`config.mk`:
```
export PLATFORM = ihp-sg13g2
export DESIGN_NAME = hazard_stall_controller
export DESIGN_NICKNAME = d
export VERILOG_FILES = /design/src/rtl/hazard_stall_controller.sv
export SDC_FILE = /design/constraint.sdc
export NUM_CORES = 1
export LEC_CHECK = 0
export ABC_AREA = 1
export CAP_MARGIN = 20
export CELL_PAD_IN_SITES_DETAIL_PLACEMENT = 0
export CELL_PAD_IN_SITES_GLOBAL_PLACEMENT = 2
export CORE_MARGIN = 22
export CORE_UTILIZATION = 41
export CTS_CLUSTER_DIAMETER = 30
export DETAILED_ROUTE_END_ITERATION = 16
export DONT_BUFFER_PORTS = 1
export PLACE_DENSITY_LB_ADDON = 0.1
export SLEW_MARGIN = 20
export SYNTH_ARGS = -nofsm -noshare
export SYNTH_HDL_FRONTEND = slang
export SYNTH_SLANG_ARGS = --single-unit
```
`constraint.sdc`:
```
create_clock -name clk -period 2.8 [get_ports clk]
set_input_delay 0.14 -clock clk [delete_from_list [all_inputs] [get_ports clk]]
set_output_delay 0.14 -clock clk [all_outputs]
set_load 0.01 [all_outputs]
```
`src/rtl/hazard_stall_controller.sv`:
```
// Pipeline hazard/stall sequencer: RAW stalls, taken-branch flush, SRAM wait-state freeze with timeout.
// Optional HAZARD_FORWARDING_EN: with forwarding present only load-use hazards stall.
module hazard_stall_controller #(
    parameter int MEM_TIMEOUT = 16,
    parameter int CNT_W       = 16
) (
    input  logic             clk,
    input  logic             rst,
    input  logic [4:0]       id_src1,
    input  logic [4:0]       id_src2,
    input  logic             id_two_src,
    input  logic             id_br_taken,
    input  logic [4:0]       exe_dest,
    input  logic             exe_wb_en,
    input  logic             exe_mem_r_en,
    input  logic [4:0]       mem_dest,
    input  logic             mem_wb_en,
    input  logic             mem_req,
    input  logic             mem_ready,
    output logic             freeze_pc,
    output logic             freeze_if_id,
    output logic             bubble_id_exe,
    output logic             flush_if_id,
    output logic             freeze_back,
    output logic             fwd_en,
    output logic             mem_timeout,
    output logic [CNT_W-1:0] stall_cnt,
    output logic             state_dbg
);

    typedef enum logic {
        ST_RUN      = 1'b0,
        ST_MEM_WAIT = 1'b1
    } state_t;

    localparam logic [15:0]      TIMEOUT_VAL = 16'(MEM_TIMEOUT);
    localparam logic [CNT_W-1:0] CNT_MAX     = '1;

    state_t           state_q;
    logic [15:0]      wait_cnt_q;
    logic             mem_timeout_q;
    logic [CNT_W-1:0] stall_cnt_q;

    logic raw_hz;
    logic mem_wait;
    logic at_timeout;

`ifdef HAZARD_FORWARDING_EN
    // Forwarding covers ALU results; only a load in EXE cannot be bypassed in time.
    logic unused_mem_stage;
    assign unused_mem_stage = mem_wb_en ^ (^mem_dest);
    assign fwd_en = 1'b1;
    assign raw_hz = exe_wb_en && exe_mem_r_en && (exe_dest != 5'd0) &&
                    ((id_src1 == exe_dest) || (id_two_src && (id_src2 == exe_dest)));
`else
    logic unused_load_flag;
    logic exe_hit;
    logic mem_hit;
    assign unused_load_flag = exe_mem_r_en;
    assign fwd_en  = 1'b0;
    assign exe_hit = exe_wb_en && (exe_dest != 5'd0) &&
                     ((id_src1 == exe_dest) || (id_two_src && (id_src2 == exe_dest)));
    assign mem_hit = mem_wb_en && (mem_dest != 5'd0) &&
                     ((id_src1 == mem_dest) || (id_two_src && (id_src2 == mem_dest)));
    assign raw_hz  = exe_hit || mem_hit;
`endif

    // The timeout cycle itself is not a wait: the MEM instruction is released.
    assign at_timeout = (state_q == ST_MEM_WAIT) && !mem_ready && (wait_cnt_q == TIMEOUT_VAL);
    assign mem_wait   = ((state_q == ST_RUN) && mem_req && !mem_ready) ||
                        ((state_q == ST_MEM_WAIT) && !mem_ready && !at_timeout);

    always_comb begin
        freeze_pc     = 1'b0;
        freeze_if_id  = 1'b0;
        bubble_id_exe = 1'b0;
        flush_if_id   = 1'b0;
        freeze_back   = 1'b0;
        if (rst) begin
            if (mem_wait) begin
                freeze_pc    = 1'b1;
                freeze_if_id = 1'b1;
                freeze_back  = 1'b1;
            end else if (raw_hz) begin
                freeze_pc     = 1'b1;
                freeze_if_id  = 1'b1;
                bubble_id_exe = 1'b1;
            end else if (id_br_taken) begin
                flush_if_id = 1'b1;
            end
        end
    end

    always_ff @(posedge clk) begin
        if (!rst) begin
            state_q       <= ST_RUN;
            wait_cnt_q    <= 16'd0;
            mem_timeout_q <= 1'b0;
            stall_cnt_q   <= '0;
        end else begin
            case (state_q)
                ST_RUN: begin
                    if (mem_req && !mem_ready) begin
                        state_q    <= ST_MEM_WAIT;
                        wait_cnt_q <= 16'd1;
                    end
                end
                ST_MEM_WAIT: begin
                    if (mem_ready) begin
                        state_q    <= ST_RUN;
                        wait_cnt_q <= 16'd0;
                    end else if (at_timeout) begin
                        state_q       <= ST_RUN;
                        wait_cnt_q    <= 16'd0;
                        mem_timeout_q <= 1'b1;
                    end else begin
                        wait_cnt_q <= wait_cnt_q + 16'd1;
                    end
                end
                default: begin
                    state_q    <= ST_RUN;
                    wait_cnt_q <= 16'd0;
                end
            endcase
            if (freeze_pc && (stall_cnt_q != CNT_MAX)) begin
                stall_cnt_q <= stall_cnt_q + 1'b1;
            end
        end
    end

    assign mem_timeout = mem_timeout_q;
    assign stall_cnt   = stall_cnt_q;
    assign state_dbg   = state_q;

endmodule

```
==> results.md, run 1 <==
* Outcome: completed
* Placeable Area at 9860 um^2
* Worst r2r dst: stall_cnt[5]
* Pleak at 338 nW
* Horizontal die dimension at 145 um
* Clock latency on the worst-skew pair at 0.23 ns
* Hold path endpoint: wait_cnt_q[4]
* Clock buffer depth at 2
* Slew at the pin closest to its max-slew limit at 0.335 ns
* Required arrival time at the worst endpoint at 2.90 ns
* Total of warnings raised by yosys at 1
* Share of the clock period used by the worst path after layout at 71.4%
* Drt drc at 0
* Number of max-fanout violations in the final report at 0
* Unrepaired setup endpoints after global routing: false
* Max cap viols at 0
* Sum of negative setup slack at 0 ns
* Average footprint of a synthesized cell at 13.4 um^2
* Routed vias at 1865
* Number of well taps at 0
* Fraction of layout cells with a size suffix above 1 at 9.27%
* Final estimated routing congestion in global placement at 0.546
* Metal4 wire length at 73 um
* # rows at 26
* Grt ovf at 0
* Initial detailed-routing violation count at 56
* Fraction of power spent switching nets at 17.4%
* Detailed placement HPWL at 6120 um
* Net Sw Power at 0.170 mW
* Resize count post-CTS at 0
* Setup Crit Path Kind: flop to flop
* Post-synth design cell area at 4160 um^2
* Highest net fanout along the worst path at 8
* Height of the die at 145 um
* PD cells at 215 nW/um^2
* Post-layout net count at 381
* Area growth syn-to-layout at 9.21%
* Number of diodes at 0
* Hold-fix buffers, CTS at 1
* Post-CTS setup repair buffer count at 0
* Clock power share at 25.8%
* Worst endpoint data arrival time at 2.10 ns
* Number of inserted filler cells in the final layout at 641
* Maximum VDD drop at 10.1 mV
* Final-report setup violation count at 0
* Internal power at 0.806 mW
* Number of global-route vias before repair at 1976
* Clock Pin Slew Worst Setup and Hold Paths at 0.04 ns
* Class of the tightest hold or removal check: input pin to flop
* Total number of H-tree levels at 3
* Pin count of the biggest net entering global routing at 27
* Global-route wire length before repair at 12300 um
* Number of top-level pins at 53
* Synth Instances at 311
* Part of the total power dissipated in sequential elements at 67.9%
* Source of the worst hold timing path: rst
* Launching point of the worst reg2reg path: stall_cnt[0]
* Worst Clk Skew at 0.00668 ns
* Top post-synthesis cells by area: sg13g2_dfrbpq_1, sg13g2_nand2_1, sg13g2_nor2_1, sg13g2_xnor2_1, sg13g2_inv_1
* Average vias per placed instance at 5.24
* Final hold viol count at 0
* First-pass detailed-route iteration total at 4
* Global router's overall resource usage at 5.30%
* Cts bufs inserted at 9
* Post-synthesis cell type with the largest combined area: sg13g2_dfrbpq_1
* Fmax at 500 MHz
* Distinct cell type count of the synthesized netlist at 27
* Hold path cells at 2
* Worst slew margin relative to its limit at 86.6%
* Routed length on Metal2 at 3990 um
* TritonCTS clock tree: done
* Final-report max-slew violation count at 0
* Internal reg-to-reg setup slack at 0.80 ns
* Number of sinks handled by clock tree synthesis at 34
* Residual antenna-violating net count after detailed routing at 0
* Master cell of the clock root buffer: sg13g2_buf_4
* WL Metal3 at 3690 um
* Total Routed Length at 7760 um
* Critical Path Sink Type: flop
* Sequential share of the synthesized area at 40.1%
* Number of register bits inferred by synthesis at 34
* Crit path launch type: flop
* Quantity of I/O buffers inserted on ports at 0
* Routed length per instance at 21.8 um
* Post-layout utilization of the core at 46.0%
* Fraction of power consumed by combinational cells at 6.3%
* Initial Util at 42.2%
* Path depth of the worst reg2reg path at 9
* Time the worst path needs with I/O delays and setup at 2.00 ns
* Antenna violations before repair at 0
* Total die area at 20900 um^2
* Area share of the leading cell type in the synthesized netlist at 40.1%
flip-flops by register name, summed over array words and instances (netlist names):
register / flops
mem_timeout: 1
state_dbg: 1
stall_cnt: 16
wait_cnt_q: 16
kinds of logic (layout without fill, tap and decap cells):
kind of cell	count (synthesis)	in the layout	synth area share, %
DFF	34	34	40.1
other	2	35	0.349
buffers and inverters	48	60	7.07
and+or+nand+nor	164	164	33.7
xor gates and xnor gates	26	26	9.08
AOI/OAI and AO/OA	37	37	9.73
stage by stage:
step	std cells	area [um^2]	setup WS, ns	power, mW	hold slack (ns)
after CTS	355	4520	0.783	0.983	0.000675
final	356	4540	0.801	0.977	0.00251
after global placement	339	4340	0.796	0.731	0.240
after detailed placement	339	4340	0.801	0.731	0.244
after global routing	356	4540	0.576	1.02	0.000319
after floorplan	344	4400	1.41	0.725	0.246
how the worst max path moves through the flow:
stage | start | endpoint | slack [ns] | cells after the start
final | stall_cnt[0] | stall_cnt[5] | 0.80 | 9
after floorplan | stall_cnt[0] | stall_cnt[11] | 1.41 | 9
after global routing | stall_cnt[0] | stall_cnt[1] | 0.58 | 9
after detailed placement | stall_cnt[0] | stall_cnt[2] | 0.80 | 9
after CTS | stall_cnt[0] | stall_cnt[5] | 0.78 | 9
after global placement | stall_cnt[0] | stall_cnt[2] | 0.80 | 9
critical path, stage by stage, from the launching register on:
cell and delay (ns):
sg13g2_dfrbpq_1 0.27, sg13g2_nand3_1 0.23, sg13g2_nor3_2 0.17, sg13g2_nand2_2 0.14
sg13g2_nor3_2 0.15, sg13g2_nand3_1 0.25, sg13g2_nand3_1 0.25, sg13g2_buf_1 0.26
sg13g2_nand2_2 0.09, sg13g2_a21oi_2 0.07
metal layers:
metal   share of wire [%]  global-route usage [%]
Metal2                 51                    13.1
Metal3                 48                    8.65
Metal4               0.94                  0.0219
Metal5                  0                       0
layout make-up:
class / instances / area, um^2 / share of cell area, %
Clock buffer: 9 / 131 / 2.88
Clock inverter: 6 / 32.7 / 0.719
Inverter: 39 / 212 / 4.68
Multi-Input combinational cell: 227 / 2180 / 48.1
Sequential cell: 34 / 1670 / 36.7
Tie cell: 35 / 254 / 5.60
Timing Repair Buffer: 6 / 61.7 / 1.36
power by group through the flow:
| stage | combinational, mW | sequential, mW | clock [mW] |
|---|---|---|---|
| 2_1_floorplan | 0.0539 | 0.671 | 0 |
| 3_3_place_gp | 0.0592 | 0.672 | 0 |
| 3_5_place_dp | 0.0589 | 0.672 | 0 |
| 4_1_cts | 0.0603 | 0.663 | 0.259 |
| 5_1_grt | 0.0704 | 0.663 | 0.282 |
| 6_report | 0.0614 | 0.664 | 0.252 |
synthesized netlist by cell type, drive strengths merged:
cell	number
inv	39
tiehi	1
nand3b	1
nand3	12
a221oi	3
a21oi	21
o21ai	11
nor4	2
nand2	70
nand4	12
and3	1
buf	9
nor3	14
xor2	10
dfrbpq	34
tielo	1
xnor2	16
nor2b	9
and2	1
nor2	38
a22oi	2
nand2b	4
cells in the final DEF, fill, tap and decap left out, types with 9 or more instances in the layout:
| cell | count |
|---|---|
| sg13g2_nand2_2 | 10 |
| sg13g2_nor3_1 | 10 |
| sg13g2_nor2b_1 | 9 |
| sg13g2_nand2_1 | 60 |
| sg13g2_nor2_1 | 38 |
| sg13g2_tiehi | 34 |
| sg13g2_xnor2_1 | 16 |
| sg13g2_xor2_1 | 10 |
| sg13g2_a21oi_1 | 12 |
| sg13g2_nand3_1 | 12 |
| sg13g2_nand4_1 | 12 |
| sg13g2_a21oi_2 | 9 |
| sg13g2_inv_1 | 45 |
| sg13g2_dfrbpq_1 | 34 |
| sg13g2_buf_4 | 9 |
| sg13g2_o21ai_1 | 11 |
(Power assumes the default switching activity.)
==> run 2, diff against run 1 <==
--- a/config.mk
+++ b/config.mk
@@ -5,12 +5,12 @@
 export SDC_FILE = /design/constraint.sdc
 export NUM_CORES = 1
 export LEC_CHECK = 0
-export ABC_AREA = 1
+export ABC_AREA = 0
 export CAP_MARGIN = 20
 export CELL_PAD_IN_SITES_DETAIL_PLACEMENT = 0
 export CELL_PAD_IN_SITES_GLOBAL_PLACEMENT = 2
 export CORE_MARGIN = 22
-export CORE_UTILIZATION = 41
+export CORE_UTILIZATION = 36
 export CTS_CLUSTER_DIAMETER = 30
 export DETAILED_ROUTE_END_ITERATION = 16
 export DONT_BUFFER_PORTS = 1
==> constraint.sdc (replaced) <==
create_clock -name clk -period 1.8 [get_ports clk]
set_input_delay 0.09 -clock clk [delete_from_list [all_inputs] [get_ports clk]]
set_output_delay 0.09 -clock clk [all_outputs]
set_load 0.01 [all_outputs]
==> run 2 against run 1 <==
Synthesized cell count shrank 13%; critical path depth shrank 1; hold slack gained 0.046 ns; cell count shrank 7.9%; synthesized area shrank 3.9%; sequential share of layout area grew 0.57 points; clock skew shrank 0.0031 ns; sequential cell count is the same.
==> results.md, run 2 <==
* Placeable Area at 10700 um^2
* PD cells at 343 nW/um^2
* Master cell of the clock root buffer: sg13g2_buf_4
* Height of the die at 149 um
* Initial detailed-routing violation count at 109
* Number of register bits inferred by synthesis at 34
* Number of global-route vias before repair at 1907
* Average footprint of a synthesized cell at 14.7 um^2
* Cts bufs inserted at 9
* Area growth syn-to-layout at 11.9%
* Routed length per instance at 24.5 um
* Critical Path Sink Type: flop
* Maximum VDD drop at 1.89 mV
* Initial Util at 37.2%
* Grt ovf at 0
* Number of diodes at 0
* Global-route wire length before repair at 12600 um
* Synth Instances at 271
* Routed vias at 1861
* Worst endpoint data arrival time at 1.74 ns
* Outcome: completed
* Highest net fanout along the worst path at 8
* Time the worst path needs with I/O delays and setup at 1.64 ns
* Class of the tightest hold or removal check: input pin to flop
* Worst slew margin relative to its limit at 87.1%
* Residual antenna-violating net count after detailed routing at 0
* Post-layout net count at 353
* Top cell types by occurrence after synthesis: sg13g2_nor2_1, sg13g2_dfrbpq_1, sg13g2_a21oi_1, sg13g2_xor2_1, sg13g2_o21ai_1
* Final-report max-slew violation count at 0
* Clock Pin Slew Worst Setup and Hold Paths at 0.04 ns
* First-pass detailed-route iteration total at 4
* Sequential standard cell area at 1670 um^2
* Fraction of synthesized area in multiplexers at 4.09%
* TritonCTS clock tree: done
* Top post-synthesis cells by area: sg13g2_dfrbpq_1, sg13g2_nor2_1, sg13g2_xor2_1, sg13g2_a21oi_1, sg13g2_o21ai_1
* Average vias per placed instance at 5.67
* Crit path launch type: flop
* Unrepaired setup endpoints after global routing: false
* Clock latency on the worst-skew pair at 0.22 ns
* Simple-gate share of the synthesized area at 30.2%
* Slowest cell on crit path: sg13g2_nor4_1
* Final-report setup violation count at 0
* Number of well taps at 0
* Number of sinks handled by clock tree synthesis at 34
* Delay contributed by the slowest stage of the critical path at 0.30 ns
* XOR/XNOR Fraction of Synth Area at 9.09%
* Total die area at 22300 um^2
* Post-synth design cell area at 3990 um^2
* Top_reg_cell synth: sg13g2_dfrbpq_1
* Buffer and inverter count on the worst path at 1
* Dominant cell by count in the synthesized netlist: sg13g2_nor2_1
* Commonest cells after routing, fill and taps aside: sg13g2_nor2_1, sg13g2_dfrbpq_1, sg13g2_tiehi
* Post-synthesis cell type with the largest combined area: sg13g2_dfrbpq_1
* Fmax at 611 MHz
* Total number of H-tree levels at 3
* Required arrival time at the worst endpoint at 1.91 ns
* Setup Crit Path Kind: flop to flop
* Cells traversed along the worst timing path: nand3_1 -> or2_1 -> nor4_1 -> nor3_1 -> nor3_2 -> buf_1 -> xnor2_1 -> and2_1
* Slew at the pin closest to its max-slew limit at 0.325 ns
* Fraction of layout cells with a size suffix above 1 at 4.57%
* Horizontal die dimension at 149 um
* Number of max-fanout violations in the final report at 0
* Final estimated routing congestion in global placement at 0.532
* Detailed placement HPWL at 6260 um
* Area occupied by multi-input gates at 2150 um^2
* Drt drc at 0
* Global router's overall resource usage at 5.27%
* Pin count of the biggest net entering global routing at 10
* Clock buffer depth at 2
* Resize count post-CTS at 0
* Most common cell after layout, fill and taps aside: sg13g2_nor2_1
* Sum of negative setup slack at 0 ns
* Area share of the leading cell type in the synthesized netlist at 41.7%
* Total Routed Length at 8050 um
* Max cap viols at 0
* Share of the synthesized area in compound gates (AO/OA/AOI/OAI) at 10.5%
* Number of inserted filler cells in the final layout at 698
* Final hold viol count at 0
* Worst Clk Skew at 0.00358 ns
* Number of top-level pins at 53
* Distinct cell type count of the synthesized netlist at 30
* # rows at 27
* Sequential share of the synthesized area at 41.7%
* Antenna violations before repair at 0
* Quantity of I/O buffers inserted on ports at 0
* Post-route worst hold slack at 0.0487 ns
* Share of the clock period used by the worst path after layout at 90.9%
* Total of warnings raised by yosys at 1
* Pleak at 399 nW
* Main combinational cell family by area after synthesis: simple AND/OR/NAND/NOR gates
* Cell type group with the largest total delay on the critical path: simple AND/OR/NAND/NOR gates
## run 2: final timing paths
| check | start | end | slack, ns | cells past startpoint |
|---|---|---|---|---|
| setup reg to reg | stall_cnt[12] | stall_cnt[0] | 0.16 | 8 |
| hold / removal | rst | wait_cnt_q[10] | 0.05 | 2 |
| hold reg to reg | wait_cnt_q[6] | wait_cnt_q[6] | 0.32 | 2 |
| setup / recovery | stall_cnt[12] | stall_cnt[0] | 0.16 | 8 |
## run 2: what timing repair did
| item | in CTS | in global routing |
|---|---|---|
| hold endpoints to repair | 6 | 0 |
| setup buffers | 0 | 2 |
| endpoints found under the setup margin | 0 | 10 |
| hold buffers | 1 | 0 |
## run 2: logic make-up (layout without fill, tap and decap cells)
group           count (synthesis)  count (layout)
xor+xnor                       25              25
simple gates                  130             130
other cells                     2              35
flops                          34              34
compound gates                 45              45
buf+inv                        26              50
mux                             9               9
## run 2: area by class of cell
| class | count | area share, % |
|---|---|---|
| multi-input combinational | 209 | 48.1 |
| sequential | 34 | 37.3 |
| tie | 35 | 5.68 |
| timing repair buffer | 19 | 3.37 |
| clock buffer | 9 | 2.92 |
| inverter | 16 | 1.95 |
| clock inverter | 6 | 0.731 |
## run 2: where the power goes
| part | switching [mW] | internal, mW |
|---|---|---|
| clock network | 0.192 | 0.193 |
| registers | 0.00617 | 1.03 |
| logic | 0.0689 | 0.0436 |
## run 2: worst register-to-register path, stage delays in order, from the launching register on
cell and delay (ns):
sg13g2_dfrbpq_1 0.25, sg13g2_nand3_1 0.12, sg13g2_or2_1 0.14, sg13g2_nor4_1 0.30, sg13g2_nor3_1 0.10, sg13g2_nor3_2 0.16, sg13g2_buf_1 0.22, sg13g2_xnor2_1 0.13
sg13g2_and2_1 0.10
## run 2: per-stage QoR
step	cells	utilization, %	setup slack, ns	instance area, um^2	power, mW
finish	328	41.7	0.165	4470	1.53
global route	328	41.7	0.00111	4470	1.60
CTS	326	41.5	0.104	4450	1.56
detailed placement	310	39.8	0.125	4270	1.16
global placement	310	39.8	0.159	4270	1.16
floorplan	304	-	0.399	4230	1.14
## run 2: metal layers
layer | share of wire, % | wire length (um) | track usage [%]
Metal2 | 55 | 4430 | 13.6
Metal4 | 1.2 | 95 | 0.0211
Metal3 | 44 | 3520 | 8.16
Metal5 | 0 | 0 | 0
==> run 3, diff against run 2 <==
--- a/config.mk
+++ b/config.mk
@@ -5,15 +5,15 @@
 export SDC_FILE = /design/constraint.sdc
 export NUM_CORES = 1
 export LEC_CHECK = 0
-export ABC_AREA = 0
+export ABC_AREA = 1
 export CAP_MARGIN = 20
 export CELL_PAD_IN_SITES_DETAIL_PLACEMENT = 0
 export CELL_PAD_IN_SITES_GLOBAL_PLACEMENT = 2
 export CORE_MARGIN = 22
-export CORE_UTILIZATION = 36
-export CTS_CLUSTER_DIAMETER = 30
+export CORE_UTILIZATION = 35
 export DETAILED_ROUTE_END_ITERATION = 16
 export DONT_BUFFER_PORTS = 1
+export GPL_TIMING_DRIVEN = 0
 export PLACE_DENSITY_LB_ADDON = 0.1
 export SLEW_MARGIN = 20
 export SYNTH_ARGS = -nofsm -noshare
==> run 3 against run 2 <==
Sequential cell count unchanged; clock power up 1%; via count up 5.6%; setup slack better by 0.041 ns; maximum frequency up 2.6%; critical endpoint is now stall_cnt[8].
==> results.md, run 3 (synthesis results as in run 1) <==
* Part of the total power dissipated in sequential elements at 67.3%
* Total die area at 23400 um^2
* Global router's overall resource usage at 5.19%
* Post-layout net count at 401
* Fraction of layout cells with a size suffix above 1 at 10.4%
* Net Sw Power at 0.273 mW
* PD cells at 327 nW/um^2
* Post-route worst hold slack at 0.0656 ns
* Number of diodes at 0
* Drt drc at 0
* Maximum VDD drop at 3.08 mV
* Height of the die at 153 um
* Clock buffer depth at 2
* Slew at the pin closest to its max-slew limit at 0.259 ns
* Outcome: completed
* Number of sinks handled by clock tree synthesis at 34
* Max cap viols at 0
* Share of the clock period used by the worst path after layout at 88.6%
* Area growth syn-to-layout at 13.0%
* Commonest cells after routing, fill and taps aside: sg13g2_nand2_1, sg13g2_inv_1, sg13g2_nor2_1
* Placeable Area at 11500 um^2
* Min setup slack post-route at 0.205 ns
* Clock power share at 25.4%
* Global-route wire length before repair at 13400 um
* # rows at 28
* Routed length per instance at 22.3 um
* Clock Pin Slew Worst Setup and Hold Paths at 0.04 ns
* Final estimated routing congestion in global placement at 0.541
* First-pass detailed-route iteration total at 4
* Final hold viol count at 0
* Pin count of the biggest net entering global routing at 9
* Highest-utilization routing layer at the global route stage: Metal2
* Final-report setup violation count at 0
* Metal2 Track Usage GR at 11.9%
* Worst endpoint data arrival time at 1.69 ns
* Worst slew margin relative to its limit at 89.7%
* Number of inserted filler cells in the final layout at 769
* Most common cell after layout, fill and taps aside: sg13g2_nand2_1
* Total number of H-tree levels at 3
* Number of max-fanout violations in the final report at 0
* DP Cell Count at 351
* Initial Util at 36.2%
* Unrepaired setup endpoints after global routing: false
* Grt ovf at 0
* Class of the tightest hold or removal check: input pin to flop
* Number of global-route vias before repair at 2068
* Global routing usage on Metal4 at 0%
* Worst setup slack before clock tree synthesis at -0.203 ns
* Routed vias at 1966
* Crit path launch type: flop
* Residual antenna-violating net count after detailed routing at 0
* Antenna violations before repair at 0
* Detailed placement HPWL at 6670 um
* Clock latency on the worst-skew pair at 0.22 ns
* Internal power at 1.26 mW
* Required arrival time at the worst endpoint at 1.90 ns
* Total Routed Length at 8390 um
* Initial detailed-routing violation count at 80
* Count of non-filler cells in the finished layout at 376
* Fraction of power consumed by combinational cells at 7.3%
* Fraction of power spent switching nets at 17.8%
* Setup Crit Path Kind: flop to flop
* Quantity of I/O buffers inserted on ports at 0
* Master cell of the clock root buffer: sg13g2_buf_4
* Number of well taps at 0
* Number of top-level pins at 53
* Path depth of the worst reg2reg path at 10
* Fmax at 627 MHz
* Worst Clk Skew at 0.00518 ns
* Horizontal die dimension at 153 um
* Time the worst path needs with I/O delays and setup at 1.59 ns
* Pleak at 429 nW
* Average vias per placed instance at 5.23
* Critical Path Sink Type: flop
* Cts bufs inserted at 9
* TritonCTS clock tree: done
* Hold path cells at 3
* Highest net fanout along the worst path at 8
* Global-route Metal3 utilization at 9.11%
* Final-report max-slew violation count at 0
-- run 3: metal layers --
metal / part of all wire, % / vias up / wire length (um)
Metal1: - / 1117 / -
Metal2: 50 / 842 / 4180
Metal3: 49 / 7 / 4150
Metal4: 0.76 / 0 / 64
Metal5: 0 / - / 0
-- run 3: area by class of cell --
class                   instances  area, um^2  area share, %
multi-input cells             227        2190           46.7
clock buffers                   9         131           2.78
plain buffers                   9        81.6           1.74
flip-flops and latches         34        1670           35.5
clock inverters                 6        32.7          0.695
repair buffers                 17         125           2.67
tie cells                      35         254           5.41
inverters                      39         212           4.52
-- run 3: critical path: stages, from the launching register on --
cell             delay (ns)
sg13g2_dfrbpq_1        0.25
sg13g2_nand3_1         0.15
sg13g2_nor3_2          0.14
sg13g2_nand2_2         0.11
sg13g2_nor3_2          0.14
sg13g2_nand3_1         0.17
sg13g2_nand3_1         0.12
sg13g2_buf_8           0.10
sg13g2_buf_2           0.15
sg13g2_nand2_2         0.07
sg13g2_a21oi_2         0.06
-- run 3: path summary, 6_finish.rpt --
check,slack (ns),start,to
hold / removal,0.07,mem_ready,wait_cnt_q[11]
setup reg to reg,0.21,stall_cnt[2],stall_cnt[8]
setup / recovery,0.21,stall_cnt[2],stall_cnt[8]
hold reg to reg,0.27,wait_cnt_q[9],wait_cnt_q[9]
-- run 3: power groups by stage --
stage | Combinational [mW] | Clock (mW) | Sequential [mW]
6_report | 0.112 | 0.390 | 1.03
5_1_grt | 0.129 | 0.442 | 1.03
4_1_cts | 0.112 | 0.409 | 1.03
3_5_place_dp | 0.110 | 0 | 1.05
3_3_place_gp | 0.106 | 0 | 1.05
2_1_floorplan | 0.0838 | 0 | 1.04
-- run 3: timing repair --
item                                    4_1_cts  5_1_grt
pin swaps                                     3        5
hold buffers                                  0        0
gates resized for setup                       1        4
setup buffers                                 3        7
endpoints found under the setup margin        8       12
-- run 3: through the flow --
stage	total power, mW	instance area (um^2)	utilization (%)	setup TNS [ns]
finish	1.54	4700	40.9	0
global route	1.60	4700	40.9	0
CTS	1.55	4630	40.4	0
detailed placement	1.16	4450	38.7	-1.54
global placement	1.15	4400	38.3	0
floorplan	1.13	4400	-	0
